===== config.mk =====
export PLATFORM = ihp-sg13g2
export DESIGN_NAME = dp_seq_ctrl
export DESIGN_NICKNAME = d
export VERILOG_FILES = /design/src/rtl/dp_pkg.sv /design/src/rtl/dp_seq_cnt.sv /design/src/rtl/dp_seq_ctrl.sv
export SDC_FILE = /design/constraint.sdc
export NUM_CORES = 1
export LEC_CHECK = 0
export ABC_AREA = 1
export BUFFER_PORTS_ARGS = -buffer_cell sg13g2_buf_2
export CORE_AREA = 18 18 81 84
export CTS_BUF_LIST = sg13g2_buf_4 sg13g2_buf_8
export DETAILED_ROUTE_END_ITERATION = 10
export DIE_AREA = 0 0 99 102
export GPL_TIMING_DRIVEN = 0
export PLACE_DENSITY = 0.4
export SLEW_MARGIN = 20
export SYNTH_ARGS = -nofsm -noshare
export SYNTH_HDL_FRONTEND = slang
export SYNTH_HIERARCHICAL = 1
export SYNTH_SLANG_ARGS = --single-unit

===== constraint.sdc =====
create_clock -name clk -period 2.8 [get_ports clk]
set_clock_uncertainty 0.05 [all_clocks]
set_input_delay 0.28 -clock clk [delete_from_list [all_inputs] [get_ports clk]]
set_output_delay 0.28 -clock clk [all_outputs]
set_load 0.02 [all_outputs]

===== src/rtl/dp_pkg.sv =====
// Shared types and constants for the pair-compare sequencing controller.
package dp_pkg;

    localparam int DEPTH_A = 8;
    localparam int DEPTH_B = 4;
    localparam int AW      = 3;
    localparam int BW      = 2;

    typedef enum logic [2:0] {
        IDLE  = 3'd0,
        LOAD  = 3'd1,
        PRIME = 3'd2,
        WRITE = 3'd3,
        DONE  = 3'd4
    } state_e;

    // Controller strobes and status, grouped so one default clears them all.
    typedef struct packed {
        logic load_ready;
        logic wea;
        logic inca;
        logic web;
        logic incb;
        logic busy;
        logic done;
    } ctrl_out_t;

endpackage


===== src/rtl/dp_seq_cnt.sv =====
// Modulo-N up counter with enable; wrap is high on the enabled step from N-1 back to 0.
module dp_seq_cnt #(
    parameter int N = 8,
    parameter int W = $clog2(N)
) (
    input  logic         clk,
    input  logic         rst,
    input  logic         en,
    output logic [W-1:0] count,
    output logic         wrap
);

    localparam logic [W-1:0] LAST = W'(N - 1);

    logic [W-1:0] cnt_q;
    logic [W-1:0] cnt_d;

    // Next count: hold, increment, or return to zero on the final step.
    always_comb begin
        // NOTE: every signal written here gets a value before any branch, so no latch is inferred.
        cnt_d = cnt_q;
        wrap  = en && (cnt_q == LAST);
        if (en) begin
            cnt_d = wrap ? '0 : cnt_q + 1'b1;
        end
    end

    // Count register, cleared together with the datapath counters.
    always_ff @(posedge clk or posedge rst) begin
        // NOTE: non-blocking so every flop samples pre-edge values regardless of block order.
        if (rst) begin
            cnt_q <= '0;
        end else begin
            cnt_q <= cnt_d;
        end
    end

    assign count = cnt_q;

endmodule


===== src/rtl/dp_seq_ctrl.sv =====
// Sequencer for the pair-compare datapath: load DEPTH_A bytes into A, then
// write DEPTH_A/2 add/sub results into B, alternating PRIME and WRITE.
module dp_seq_ctrl
    import dp_pkg::*;
#(
    parameter int DEPTH_A = dp_pkg::DEPTH_A,
    parameter int DEPTH_B = dp_pkg::DEPTH_B
) (
    input  logic clk,
    input  logic rst,
    input  logic start,
    input  logic load_valid,
    output logic load_ready,
    output logic WEA,
    output logic incA,
    output logic WEB,
    output logic incB,
    output logic busy,
    output logic done
);

    localparam int CAW = $clog2(DEPTH_A);
    localparam int CBW = $clog2(DEPTH_B);

    state_e    state_q;
    state_e    state_d;
    ctrl_out_t outs_c;

    logic           load_en;
    logic           load_wrap;
    logic [CAW-1:0] load_cnt;
    logic           pair_en;
    logic           pair_wrap;
    logic [CBW-1:0] pair_cnt;

    assign load_en = (state_q == LOAD) && load_valid;
    assign pair_en = (state_q == WRITE);

    dp_seq_cnt #(.N(DEPTH_A), .W(CAW)) u_load_cnt (
        .clk   (clk),
        .rst   (rst),
        .en    (load_en),
        .count (load_cnt),
        .wrap  (load_wrap)
    );

    dp_seq_cnt #(.N(DEPTH_B), .W(CBW)) u_pair_cnt (
        .clk   (clk),
        .rst   (rst),
        .en    (pair_en),
        .count (pair_cnt),
        .wrap  (pair_wrap)
    );

    // Next-state: the last accepted byte ends LOAD, the last pair write ends the compute phase.
    always_comb begin
        state_d = state_q;
        unique case (state_q)
            IDLE:    if (start) state_d = LOAD;
            LOAD:    if (load_wrap) state_d = PRIME;
            PRIME:   state_d = WRITE;
            WRITE:   state_d = pair_wrap ? DONE : PRIME;
            DONE:    state_d = IDLE;
            default: state_d = IDLE;
        endcase
    end

    // State register.
    always_ff @(posedge clk or posedge rst) begin
        if (rst) begin
            state_q <= IDLE;
        end else begin
            state_q <= state_d;
        end
    end

    // Strobes decoded from state; only LOAD looks at load_valid, nothing looks at start.
    always_comb begin
        outs_c = '0;
        unique case (state_q)
            IDLE: ;
            LOAD: begin
                outs_c.load_ready = 1'b1;
                outs_c.wea        = load_valid;
                outs_c.inca       = load_valid;
                outs_c.busy       = 1'b1;
            end
            PRIME: begin
                outs_c.inca = 1'b1;
                outs_c.busy = 1'b1;
            end
            WRITE: begin
                outs_c.inca = 1'b1;
                outs_c.web  = 1'b1;
                outs_c.incb = 1'b1;
                outs_c.busy = 1'b1;
            end
            DONE: begin
                outs_c.done = 1'b1;
                outs_c.busy = 1'b1;
            end
            default: ;
        endcase
    end

    assign load_ready = outs_c.load_ready;
    assign WEA        = outs_c.wea;
    assign incA       = outs_c.inca;
    assign WEB        = outs_c.web;
    assign incB       = outs_c.incb;
    assign busy       = outs_c.busy;
    assign done       = outs_c.done;

    // Both counters wrap back to zero by the end of a run, so IDLE always sees them cleared.
    a_counts_zero_in_idle: assert property (
        @(posedge clk) disable iff (rst)
        (state_q == IDLE) |-> (load_cnt == '0 && pair_cnt == '0)
    );

endmodule


Word-level counts from Yosys, hierarchy flattened

Cells that the tools add are included.

Word-level logic and storage cells: 31
Bits of input ports: 4
Bits in registers: 8
Output and inout bits: 7

Mux-type cells: 11
Add/sub/neg operators: 2
Reduce and logical (&&, ||, !) cells: 7
Equality and inequality tests: 8

Operators with widths:

| cell                                           | number |
|---|---|
| two-way mux 3 bit                              | 4 |
| one-hot mux 3 bit (4 select lines)             | 1 |
| == test 3 x 2 -> 1 bit (second input constant) | 2 |
| == test 3 bit (second input constant)          | 2 |
| two-way mux 2 bit                              | 3 |
| != test 2 bit (second input constant)          | 2 |
| OR reduction 4 bit                             | 1 |
| adder 3 x 1 -> 3 bit (second input constant)   | 1 |
| == test 3 x 1 -> 1 bit (second input constant) | 1 |
| logical AND 1 bit                              | 3 |
| zero test 3 bit                                | 1 |
| adder 2 x 1 -> 2 bit (second input constant)   | 1 |
| == test 2 bit (second input constant)          | 1 |
| two-way mux 1 bit                              | 2 |
| one-hot mux 1 bit (2 select lines)             | 1 |
| AND reduction 2 bit                            | 1 |
| OR reduction 2 bit                             | 1 |

Longest topological paths before layout

Gate-level depths: netlist of the first run.

Word-level depth: 5
Mapped depth: 9
Depth with buffers taken out: 9

Modules after synthesis

The synthesis of the first run kept the hierarchy.

By module, submodules not included:

| module                  | sequential area each (um^2) | times used | cells each | area an instance (um^2) |
|---|---|---|---|---|
| dp_seq_ctrl             | 147.0                       | 1          | 33         | 379.2 |
| dp_seq_cnt (u_load_cnt) | 147.0                       | 1          | 13         | 244.9 |
| dp_seq_cnt (u_pair_cnt) | 98.0                        | 1          | 7          | 152.4 |

Least setup slack after synthesis of the first run

Ideal clock, no wire load.

Kind: register -> register
Start point: register state_q[1]
End point: register state_q[1]
Path slack: 1.654 ns
Data arrival time: 0.975 ns
Cell stages (with the launch flop): 10
Clock period less this slack: 1.146 ns
Library setup time: 0.120 ns
Required time: 2.630 ns
Buffers on the path: 0
Cell sequence: dfrbpq_1 nor2_2 nand2_1 nor2_1 nand2_2 nor3_2 inv_1 nand3_1 nand2_1 nor2_1

Cells in the longest elaborated chain, start to end: 5
Elaborated cells between the ends (all ways): 12
Classes of those cells: 5 x eq/ne; 2 x mux; 5 x reduce/logical

Ends and longest elaborated chain:

| what                          | line              | text |
|---|---|---|
| from (decl)                   | dp_seq_ctrl.sv:25 | `state_e state_q;` |
| from (signal assigned)        | dp_seq_ctrl.sv:73 | `state_q <= state_d;` |
| == test 3 x 1 -> 1 bit        | dp_seq_ctrl.sv:36 | `assign load_en = (state_q == LOAD) && load_valid;` |
| logical AND 1 bit             | dp_seq_ctrl.sv:36 |  |
| logical AND 1 bit             | dp_seq_cnt.sv:22  | `wrap = en && (cnt_q == LAST);` |
| named net load_wrap           | dp_seq_ctrl.sv:30 | `logic load_wrap;` |
| != test 2 bit (no line)       | --                |  |
| AND reduction 2 bit (no line) | --                |  |

The timed path passes the listed nets, and every way through them passes these cells.
A chain may end at the register's enable or synchronous reset.

Worst setup path in the final report of the first run

Start point: register state_q[1]
End point: output incB

Cells in the longest elaborated chain, start to end: 2

Ends and longest elaborated chain:

| what                   | line              | text |
|---|---|---|
| == test 3 x 2 -> 1 bit | dp_seq_ctrl.sv:80 | `unique case (state_q)` |
| two-way mux 2 bit      | dp_seq_ctrl.sv:80 |  |
| to (decl)              | dp_seq_ctrl.sv:17 | `output logic incB,` |

Every way passes these cells.

==> summary.md, run 1 <==
| Metric | Value |
|---|---|
| Outcome | `complete, no violations` |
| Kind of critical path | `reg -> out` |
| Filler cells | `292` |
| HPWL after DPL | `approximately 1100 um` |
| Cells after Synth | `53` |
| Final Slew Violations | `0` |
| Clock Power Share | `0.133` |
| Port bufs | `10` |
| CTS sink cnt | `8` |
| Hold_buf cts | `0` |
| Tcrit/Tclk final | `0.453` |
| N_taps | `0` |
| CTS resizes | `0` |
| Setup Total Neg Slack | `0 ns` |
| CTS tree | `done` |
| CP Capture Type | `output port` |
| YS warnings | `5` |
| Die ar. | `around 10000 sq um` |
| Initial antenna violation count | `0` |
| Syn Nets | `57` |
| Critical path arrival | `~0.94 ns` |
| Routed len/inst | `around 19 um` |
| Yosys reg bits | `8` |
| Gpl congestion | `0.480` |
| Clk Latency, worst-skew pair | `about 0.16 ns` |
| Reg clk slew, reported paths | `0.04 ns` |
| Pre-Repair DR Iteration Count | `2` |
| # DRC | `0` |
| Final min period | `1.27 ns` |
| Max-fanout violation count | `0` |
| P&R area growth vs syn | `17.3%` |
| Crit path max fanout | `6` |
| Pleak | `0.196 uW` |
| Die width | `99 um` |
| Core Box Area | `4010 sq um` |
| P_int | `around 340 uW` |
| H-tree depth | `1` |
| Die Ht | `between 100 and 150 um` |
| Worst vdd ir | `1880 uV` |
| Final hold violation count | `0` |
| Switching Share | `0.308` |
| ANT nets after route | `0` |
| Ports | `11` |
| GRT overflow | `0` |
| Max-Cap Viols | `0` |
| Final setup fails | `0` |
| Sequential Power Share | `0.520` |
| Finished Layout Cells | `66` |
| RSZ-0062 raised after global routing | `no` |
| WHS | `0.229 ns` |
| GRT Overall Usage | `0.0200` |
| Post-Place Cells | `63` |
| Min-Delay Path Class | `reg -> reg` |
| CTS Buf Count | `3` |
| Vias/cell | `4.71` |
| NetSw | `around 150 uW` |
| First-pass GRT wire length | `2070 um` |
| Starting Density | `0.194` |
| Cell area after synthesis | `777 sq um` |
| Share of cells above drive strength 1 | `0.303` |
| Max_slew headroom | `0.924` |
| Inserted Diodes | `0` |
| Cell taking the most area after synthesis | `dfrbpq_1` |
| Gate power share | `0.347` |
| Root buffer selected by CTS | `buf_4` |
| Vias in the first global route | `~360` |
| Startpoint Class | `flip-flop` |
| Avg Cell Area, Syn | `14.7 sq um` |
| Num rows | `17` |
| Cell variety after synth | `18` |
| Register area share after synthesis | `0.505` |
| Synth top area share | `0.505` |
| Nets | `about 70` |
| PD cells | `about 550 nW/um^2` |
| Wirelength, routed | `~1200 um` |
| WP data required | `2.47 ns` |
| Synth top area cells | `dfrbpq_1 50%, inv_1 9.1%, nor2_1 5.6%` |
| Largest net degree at the start of global routing | `7` |
| Max Freq | `788 MHz` |
| Iteration-0 DRC Markers | `14` |
| Worst slew pin tran | `0.192 ns` |
| Post-CTS Setup Inserts | `0` |
| Via count | `roughly 310` |
| Worst-case clock buffer depth | `2` |
==> critical path, stage by stage, from the launching register on <==
cell and delay (ns):
dfrbpq_1 0.25, nand2_1 0.13, nor2_1 0.19, buf_1 0.11, buf_2 0.09
==> state kept, by name, indices dropped and copies added (netlist names) <==
signal            cells
u_load_cnt/count      3
state_q               3
u_pair_cnt/count      2
==> area by class of cell <==
class                           instances  area [sq um]  share of cell area
Sequential cell                         8           392               0.430
Buffer                                  1          7.26             0.00797
Multi-Input combinational cell         30           299               0.329
Inverter                               14          78.0              0.0857
Timing Repair Buffer                   10          90.7              0.0996
Clock buffer                            3          43.5              0.0478
==> synthesized netlist by cell type <==
master    number
a21oi_1        1
a21oi_2        1
buf_1          1
dfrbpq_1       8
inv_1         13
inv_2          1
nand2_1        5
nand2_2        2
nand3_1        2
nor2_1         6
nor2_2         1
nor2b_1        3
nor3_1         1
nor3_2         2
o21ai_1        1
or2_1          1
xnor2_1        2
xor2_1         2
==> final timing paths <==
| kind | from | to | slack, ns | cells after the start |
|---|---|---|---|---|
| worst max-delay path | state_q[1] | incB | 1.53 | 4 |
| worst min-delay path | u_pair_cnt/count[0] | u_pair_cnt/count[0] | 0.23 | 1 |
| worst max register to register | state_q[1] | state_q[1] | 1.61 | 9 |
| worst min register to register | u_pair_cnt/count[0] | u_pair_cnt/count[0] | 0.23 | 1 |
| max in group asynchronous | rst | state_q[2] | 2.34 | 2 |
| min in group asynchronous | rst | u_pair_cnt/count[0] | 0.30 | 2 |
==> per-layer routing <==
layer,vias up,wire (um),share of wire,track usage
Metal1,186,-,-,-
Metal2,125,667,0.54,0.0461
Metal3,0,576,0.46,0.0349
Metal4,0,0,0,0
Metal5,-,0,0,0
==> placed cells by master, fill, tap and decap left out <==
cell type,n
inv_1,13
buf_2,10
dfrbpq_1,8
nor2_1,6
nand2_1,5
buf_4,3
nor2b_1,3
nand3_1,2
nor3_2,2
xor2_1,2
nand2_2,2
xnor2_1,2
inv_2,1
a21oi_2,1
nor2_2,1
a21oi_1,1
or2_1,1
o21ai_1,1
nor3_1,1
buf_1,1
==> cells by family (layout without fill, tap and decap cells) <==
| family | count (synthesis) | count (layout) | share of synthesized area |
|---|---|---|---|
| buffers and inverters | 15 | 28 | 0.110 |
| and+or+nand+nor | 23 | 23 | 0.269 |
| DFF | 8 | 8 | 0.505 |
| AOI/OAI and AO/OA | 3 | 3 | 0.0421 |
| xor gates and xnor gates | 4 | 4 | 0.0748 |
==> per-stage QoR <==
step	setup slack [ns]	cell area, sq um	utilization	power, uW
after global placement	1.62	867	0.216	435
after CTS	1.51	911	0.227	506
after detailed placement	1.60	867	0.216	439
final	1.53	911	0.227	498
after global routing	1.43	911	0.227	533
after floorplan	1.65	777	-	381
==> power by group through the flow <==
| stage | combinational [uW] | clock (uW) | sequential [uW] |
|---|---|---|---|
| after floorplan | 127 | 0 | 254 |
| after global placement | 175 | 0 | 260 |
| after detailed placement | 177 | 0 | 261 |
| after CTS | 178 | 68.3 | 260 |
| after global routing | 195 | 73.7 | 264 |
| final | 173 | 66.0 | 259 |
Power figures use the tool's default switching activity.
==> run 2, diff against run 1 <==
- clock period: 2.8 -> 1.3 ns (I/O delays scaled with it)
==> run 2 against run 1 <==
- first-iteration DRC count is 21% lower
- critical path depth up 5
- register-to-register slack got worse by 1.4 ns
- setup slack got worse by 1.4 ns
- die area stayed put
- sequential cell count stayed put
- cell area grew 0.40%
- combinational power is 120% higher
- sequential share of layout area shrank 0.17 points
- largest cell class unchanged
- highest routed layer unchanged
==> summary.md, run 2 (synthesis results as in run 1) <==
| Metric | Value |
|---|---|
| Max-Cap Viols | `0 (unchanged)` |
| Num rows | `17 (unchanged)` |
| Final instance area | `914 sq um (was 911 sq um)` |
| Worst slew pin tran | `0.192 ns (unchanged)` |
| R2R cell count | `9 (unchanged)` |
| Reg clk slew, reported paths | `0.04 ns (about the same)` |
| Post-CTS Setup Inserts | `0 (unchanged)` |
| Root buffer selected by CTS | `buf_4 (unchanged)` |
| Crit path launch | `state_q[1] (unchanged)` |
| Wirelength, routed | `1240 um (about the same)` |
| Kind of critical path | `reg -> reg (was reg -> out)` |
| Largest net degree at the start of global routing | `7 (unchanged)` |
| CTS sink cnt | `8 (unchanged)` |
| Ports | `11 (unchanged)` |
| Core Util, Final | `0.228 (was 0.227)` |
| Gpl congestion | `0.480 (unchanged)` |
| Die width | `99 um (unchanged)` |
| H-tree depth | `1 (unchanged)` |
| Max-fanout violation count | `0 (unchanged)` |
| DP Area | `867 sq um (unchanged)` |
| Inserted Diodes | `0 (unchanged)` |
| Final setup fails | `0 (unchanged)` |
| Final min period | `1.13 ns` |
| Startpoint Class | `flip-flop (unchanged)` |
| Tcrit/Tclk final | `0.872` |
| CP Capture Type | `flip-flop (was output port)` |
| Crit-path slowest cell | `dfrbpq_1 (unchanged)` |
| Final hold violation count | `0 (unchanged)` |
| Routed len/inst | `18.8 um (about the same)` |
| PD cells | `1170 nW/um^2 (was 546 nW/um^2)` |
| Max_slew headroom | `0.924 (unchanged)` |
| GRT Overall Usage | `0.0200 (unchanged)` |
| Final Slew Violations | `0 (unchanged)` |
| Worst-case clock buffer depth | `2 (unchanged)` |
| Worst vdd ir | `4040 uV (was 1880 uV)` |
| Pleak | `0.195 uW (was 0.196 uW)` |
| CTS resizes | `0 (unchanged)` |
| Setup Total Neg Slack | `0 ns (unchanged)` |
| Share of cells above drive strength 1 | `0.318 (was 0.303)` |
| Slowest stage delay, CP | `0.24 ns (was 0.25 ns)` |
| Pwr Total | `1070 uW (was 498 uW)` |
| Max Freq | `882 MHz` |
| WHS | `0.149 ns (was 0.229 ns)` |
| # DRC | `0 (unchanged)` |
| Via count | `311 (unchanged)` |
| WP data required | `1.30 ns (was 2.47 ns)` |
| DRT Metal2 WL | `666 um (was 667 um)` |
| Commonest non-fill, non-tap cell in the layout | `inv_1 (unchanged)` |
| Port bufs | `10 (unchanged)` |
| Critical path arrival | `1.13 ns (was 0.94 ns)` |
| Clk Latency, worst-skew pair | `0.16 ns (about the same)` |
| GRT overflow | `0 (unchanged)` |
| Vias in the first global route | `363 (unchanged)` |
| Hold_buf cts | `0 (unchanged)` |
| Crit-path cells | `nor2_2 -> nand2_1 -> nor2_2 -> nand2_2 -> nor3_2 -> inv_1 -> nand3_1 -> nand2_1 -> nor2_1 (was nand2_1 -> nor2_1 -> buf_1 -> buf_2)` |
| Min-Delay Path Class | `in -> async (was reg -> reg)` |
| Core Box Area | `4010 sq um (unchanged)` |
| Nets | `72 (unchanged)` |
| P&R area growth vs syn | `17.8% (was 17.3%)` |
| Pre-Repair DR Iteration Count | `2 (unchanged)` |
| HPWL after DPL | `1050 um (unchanged)` |
| CTS Buf Count | `3 (unchanged)` |
| Initial antenna violation count | `0 (unchanged)` |
| Iteration-0 DRC Markers | `11 (was 14)` |
| Crit path max fanout | `6 (unchanged)` |
| Worst R2R Start | `state_q[1] (unchanged)` |
| CTS tree | `done (unchanged)` |
| Die Ht | `102 um (unchanged)` |
| Die ar. | `10100 sq um (unchanged)` |
| Metal4 wire length | `0 um (unchanged)` |
| First-pass GRT wire length | `2070 um (unchanged)` |
| Most frequent cells in the layout | `13 x inv_1, 10 x buf_2, 8 x dfrbpq_1, 5 x nand2_1, 5 x nor2_1 (was 13 x inv_1, 10 x buf_2, 8 x dfrbpq_1, 6 x nor2_1, 5 x nand2_1)` |
| Metal3 wire len | `576 um (unchanged)` |
| Starting Density | `0.194 (unchanged)` |
| ANT nets after route | `0 (unchanged)` |
| Outcome | `complete, no violations (unchanged)` |
| Vias/cell | `4.71 (unchanged)` |
| RSZ-0062 raised after global routing | `no (unchanged)` |
| N_taps | `0 (unchanged)` |
-- run 2: changes by cell type in the layout (fill, tap and decap cells not counted) --
| cell | before | now |
|---|---|---|
| nor2_1 | 6 | 5 |
| nor2_2 | 1 | 2 |
-- run 2: per-layer routing --
layer   GRT usage  vias up  part of all wire
Metal1          -      186                 -
Metal2     0.0461      125              0.54
Metal3     0.0349        0              0.46
Metal4          0        0                 0
Metal5          0        -                 0
-- run 2: area by class of cell --
type	instances	area, sq um
buffer	1	7.26
timing repair buffer	10	90.7
inverter	14	78.0
fill	292	3100
sequential	8	392
multi-input combinational	30	303
clock buffer	3	43.5
-- run 2: path summary, 6_finish.rpt --
kind                                        to  slack, ns
hold / removal             u_pair_cnt/count[0]       0.15
setup reg to reg                    state_q[1]       0.17
setup / recovery                    state_q[1]       0.17
min in group clk           u_load_cnt/count[0]       0.16
max in group asynchronous           state_q[2]       0.99
hold reg to reg            u_pair_cnt/count[0]       0.23
-- run 2: critical path: cells and delay by family, from the launching register on --
family,cells,cell delay (ns)
flip-flops,1,0.24
AND/OR/NAND/NOR,8,0.67
buffers and inverters,1,0.05
-- run 2: power by group --
| group | internal, uW | switching, uW |
|---|---|---|
| Sequential | 492 | 65.4 |
| Clock | 84.4 | 57.5 |
| Combinational | 166 | 209 |
-- run 2: through the flow --
stage	std cells	setup slack (ns)
final	66	0.167
after global routing	66	0.0185
after CTS	66	0.0879
after detailed placement	63	0.100
after global placement	63	0.124
after floorplan	53	0.154
==> run 3, diff against run 2 <==
- PLACE_DENSITY: 0.4 -> 0.44
==> run 3 against run 2 <==
- clock-buffer cell count did not move
- fmax increased by 0.64%
- routed wire length decreased by 3.5%
- sequential share of layout area stayed put
- sequential power is essentially flat
- power fell by 0.16%
- cell count stayed put
- largest power group unchanged
==> summary.md, run 3 (synthesis results as in run 1) <==
| Metric | Value |
|---|---|
| Outcome | `complete, no violations (unchanged)` |
| CTS Buf Count | `3 (unchanged)` |
| Final worst slack | `0.174 ns (was 0.167 ns)` |
| Vias in the first global route | `366 (was 363)` |
| Die ar. | `10100 sq um (unchanged)` |
| Metal3 wire len | `601 um (was 576 um)` |
| Clock Power Share | `0.130 (was 0.132)` |
| GRT Overall Usage | `0.0198 (was 0.0200)` |
| CTS tree | `done (unchanged)` |
| Via count | `321 (was 311)` |
| Metal4 wire length | `2 um (was 0 um)` |
| P_int | `743 uW (about the same)` |
| Final hold violation count | `0 (unchanged)` |
| Ports | `11 (unchanged)` |
| Worst slew pin tran | `0.194 ns (was 0.192 ns)` |
| Pleak | `0.196 uW (was 0.195 uW)` |
| CTS resizes | `0 (unchanged)` |
| Critical path arrival | `1.12 ns (was 1.13 ns)` |
| Iteration-0 DRC Markers | `8 (was 11)` |
| Worst vdd ir | `5670 uV (was 4040 uV)` |
| CP Capture Type | `flip-flop (unchanged)` |
| N_taps | `0 (unchanged)` |
| Nets | `72 (unchanged)` |
| # DRC | `0 (unchanged)` |
| H-tree depth | `1 (unchanged)` |
| CTS sink cnt | `8 (unchanged)` |
| Routed len/inst | `18.2 um (was 18.8 um)` |
| Tcrit/Tclk final | `0.866 (was 0.872)` |
| DRT Metal2 WL | `597 um (was 666 um)` |
| Reg2reg setup slack | `0.17 ns (about the same)` |
| Most frequent cells in the layout | `13 x inv_1, 10 x buf_2, 8 x dfrbpq_1, 5 x nand2_1, 5 x nor2_1 (unchanged)` |
| Final Slew Violations | `0 (unchanged)` |
| Core Box Area | `4010 sq um (unchanged)` |
| Root buffer selected by CTS | `buf_4 (unchanged)` |
| Switching Share | `0.307 (was 0.309)` |
| Max Freq | `888 MHz (was 882 MHz)` |
| Kind of critical path | `reg -> reg (unchanged)` |
| Max_slew headroom | `0.922 (was 0.924)` |
| Filler cells | `294 (was 292)` |
| Port bufs | `10 (unchanged)` |
| Pre-Repair DR Iteration Count | `3 (was 2)` |
| Starting Density | `0.194 (unchanged)` |
| Sequential Power Share | `0.519 (about the same)` |
| ANT nets after route | `0 (unchanged)` |
| Gate power share | `0.351 (was 0.349)` |
| First-pass GRT wire length | `1970 um (was 2070 um)` |
| Reg clk slew, reported paths | `0.04 ns (about the same)` |
| NetSw | `330 uW (was 332 uW)` |
| Share of cells above drive strength 1 | `0.318 (unchanged)` |
| Die width | `99 um (unchanged)` |
| PD cells | `1170 nW/um^2 (about the same)` |
| Commonest non-fill, non-tap cell in the layout | `inv_1 (unchanged)` |
| HPWL after DPL | `1000 um (was 1050 um)` |
| Die Ht | `102 um (unchanged)` |
| Largest net degree at the start of global routing | `7 (unchanged)` |
| Gpl congestion | `0.480 (about the same)` |
| Wirelength, routed | `1200 um (was 1240 um)` |
| Startpoint Class | `flip-flop (unchanged)` |
| Crit path max fanout | `6 (unchanged)` |
| Core Util, Final | `0.228 (unchanged)` |
| Worst-case clock buffer depth | `2 (unchanged)` |
| P&R area growth vs syn | `17.8% (unchanged)` |
| WHS | `0.157 ns (was 0.149 ns)` |
| Final min period | `1.13 ns (about the same)` |
| Hold_buf cts | `0 (unchanged)` |
| Inserted Diodes | `0 (unchanged)` |
| Post-CTS Setup Inserts | `0 (unchanged)` |
| Max-fanout violation count | `0 (unchanged)` |
| Vias/cell | `4.86 (was 4.71)` |
| RSZ-0062 raised after global routing | `no (unchanged)` |
| Placement Setup Slack | `0.118 ns (was 0.100 ns)` |
| Max-Cap Viols | `0 (unchanged)` |
| GRT overflow | `0 (unchanged)` |
| Num rows | `17 (unchanged)` |
| Initial antenna violation count | `0 (unchanged)` |
| Final setup fails | `0 (unchanged)` |
| WP data required | `1.30 ns (about the same)` |
| Setup Total Neg Slack | `0 ns (unchanged)` |
| Min-Delay Path Class | `in -> async (unchanged)` |
| Pwr Total | `1070 uW (about the same)` |
| Clk Latency, worst-skew pair | `0.16 ns (about the same)` |
run 3: cell counts in the layout (fill, tap and decap cells not counted):
No cell type changed its count.
run 3: final timing paths:
check / start / end / cells after the start
worst max-delay path: state_q[1] / state_q[1] / 9
worst min-delay path: rst / u_pair_cnt/count[1] / 2
worst max register to register: state_q[1] / state_q[1] / 9
worst min register to register: u_pair_cnt/count[0] / u_pair_cnt/count[0] / 1
max in group asynchronous: rst / state_q[0] / 2
min in group clk: load_valid / u_load_cnt/count[0] / 4
run 3: power by group through the flow:
stage	clock network (uW)	registers (uW)	logic, uW
after floorplan	0	548	273
after global placement	0	561	373
final	139	557	376
after global routing	158	571	421
after CTS	145	558	383
after detailed placement	0	562	381
run 3: layout make-up:
class,instances,area [sq um],share of cell area
Buffer,1,7.26,0.00794
Clock buffer,3,43.5,0.0476
Inverter,14,78.0,0.0853
Multi-Input combinational cell,30,303,0.331
Sequential cell,8,392,0.429
Timing Repair Buffer,10,90.7,0.0992
run 3: worst max-delay path, cell delays in order (launching register included):
cell	delay, ns
dfrbpq_1	0.23
nor2_2	0.08
nand2_1	0.13
nor2_2	0.12
nand2_2	0.10
nor3_2	0.09
inv_1	0.05
nand3_1	0.06
nand2_1	0.05
nor2_1	0.05
run 3: metal layers:
metal,up-vias,global-route usage,part of all wire
Metal1,187,-,-
Metal2,132,0.0423,0.50
Metal3,2,0.0372,0.50
Metal4,0,0,0.0017
Metal5,-,0,0
run 3: metrics by stage:
step / area (sq um) / std cells
3_3_place_gp: 867 / 63
4_1_cts: 911 / 66
5_1_grt: 914 / 66
2_1_floorplan: 777 / 53
3_5_place_dp: 867 / 63
6_report: 914 / 66
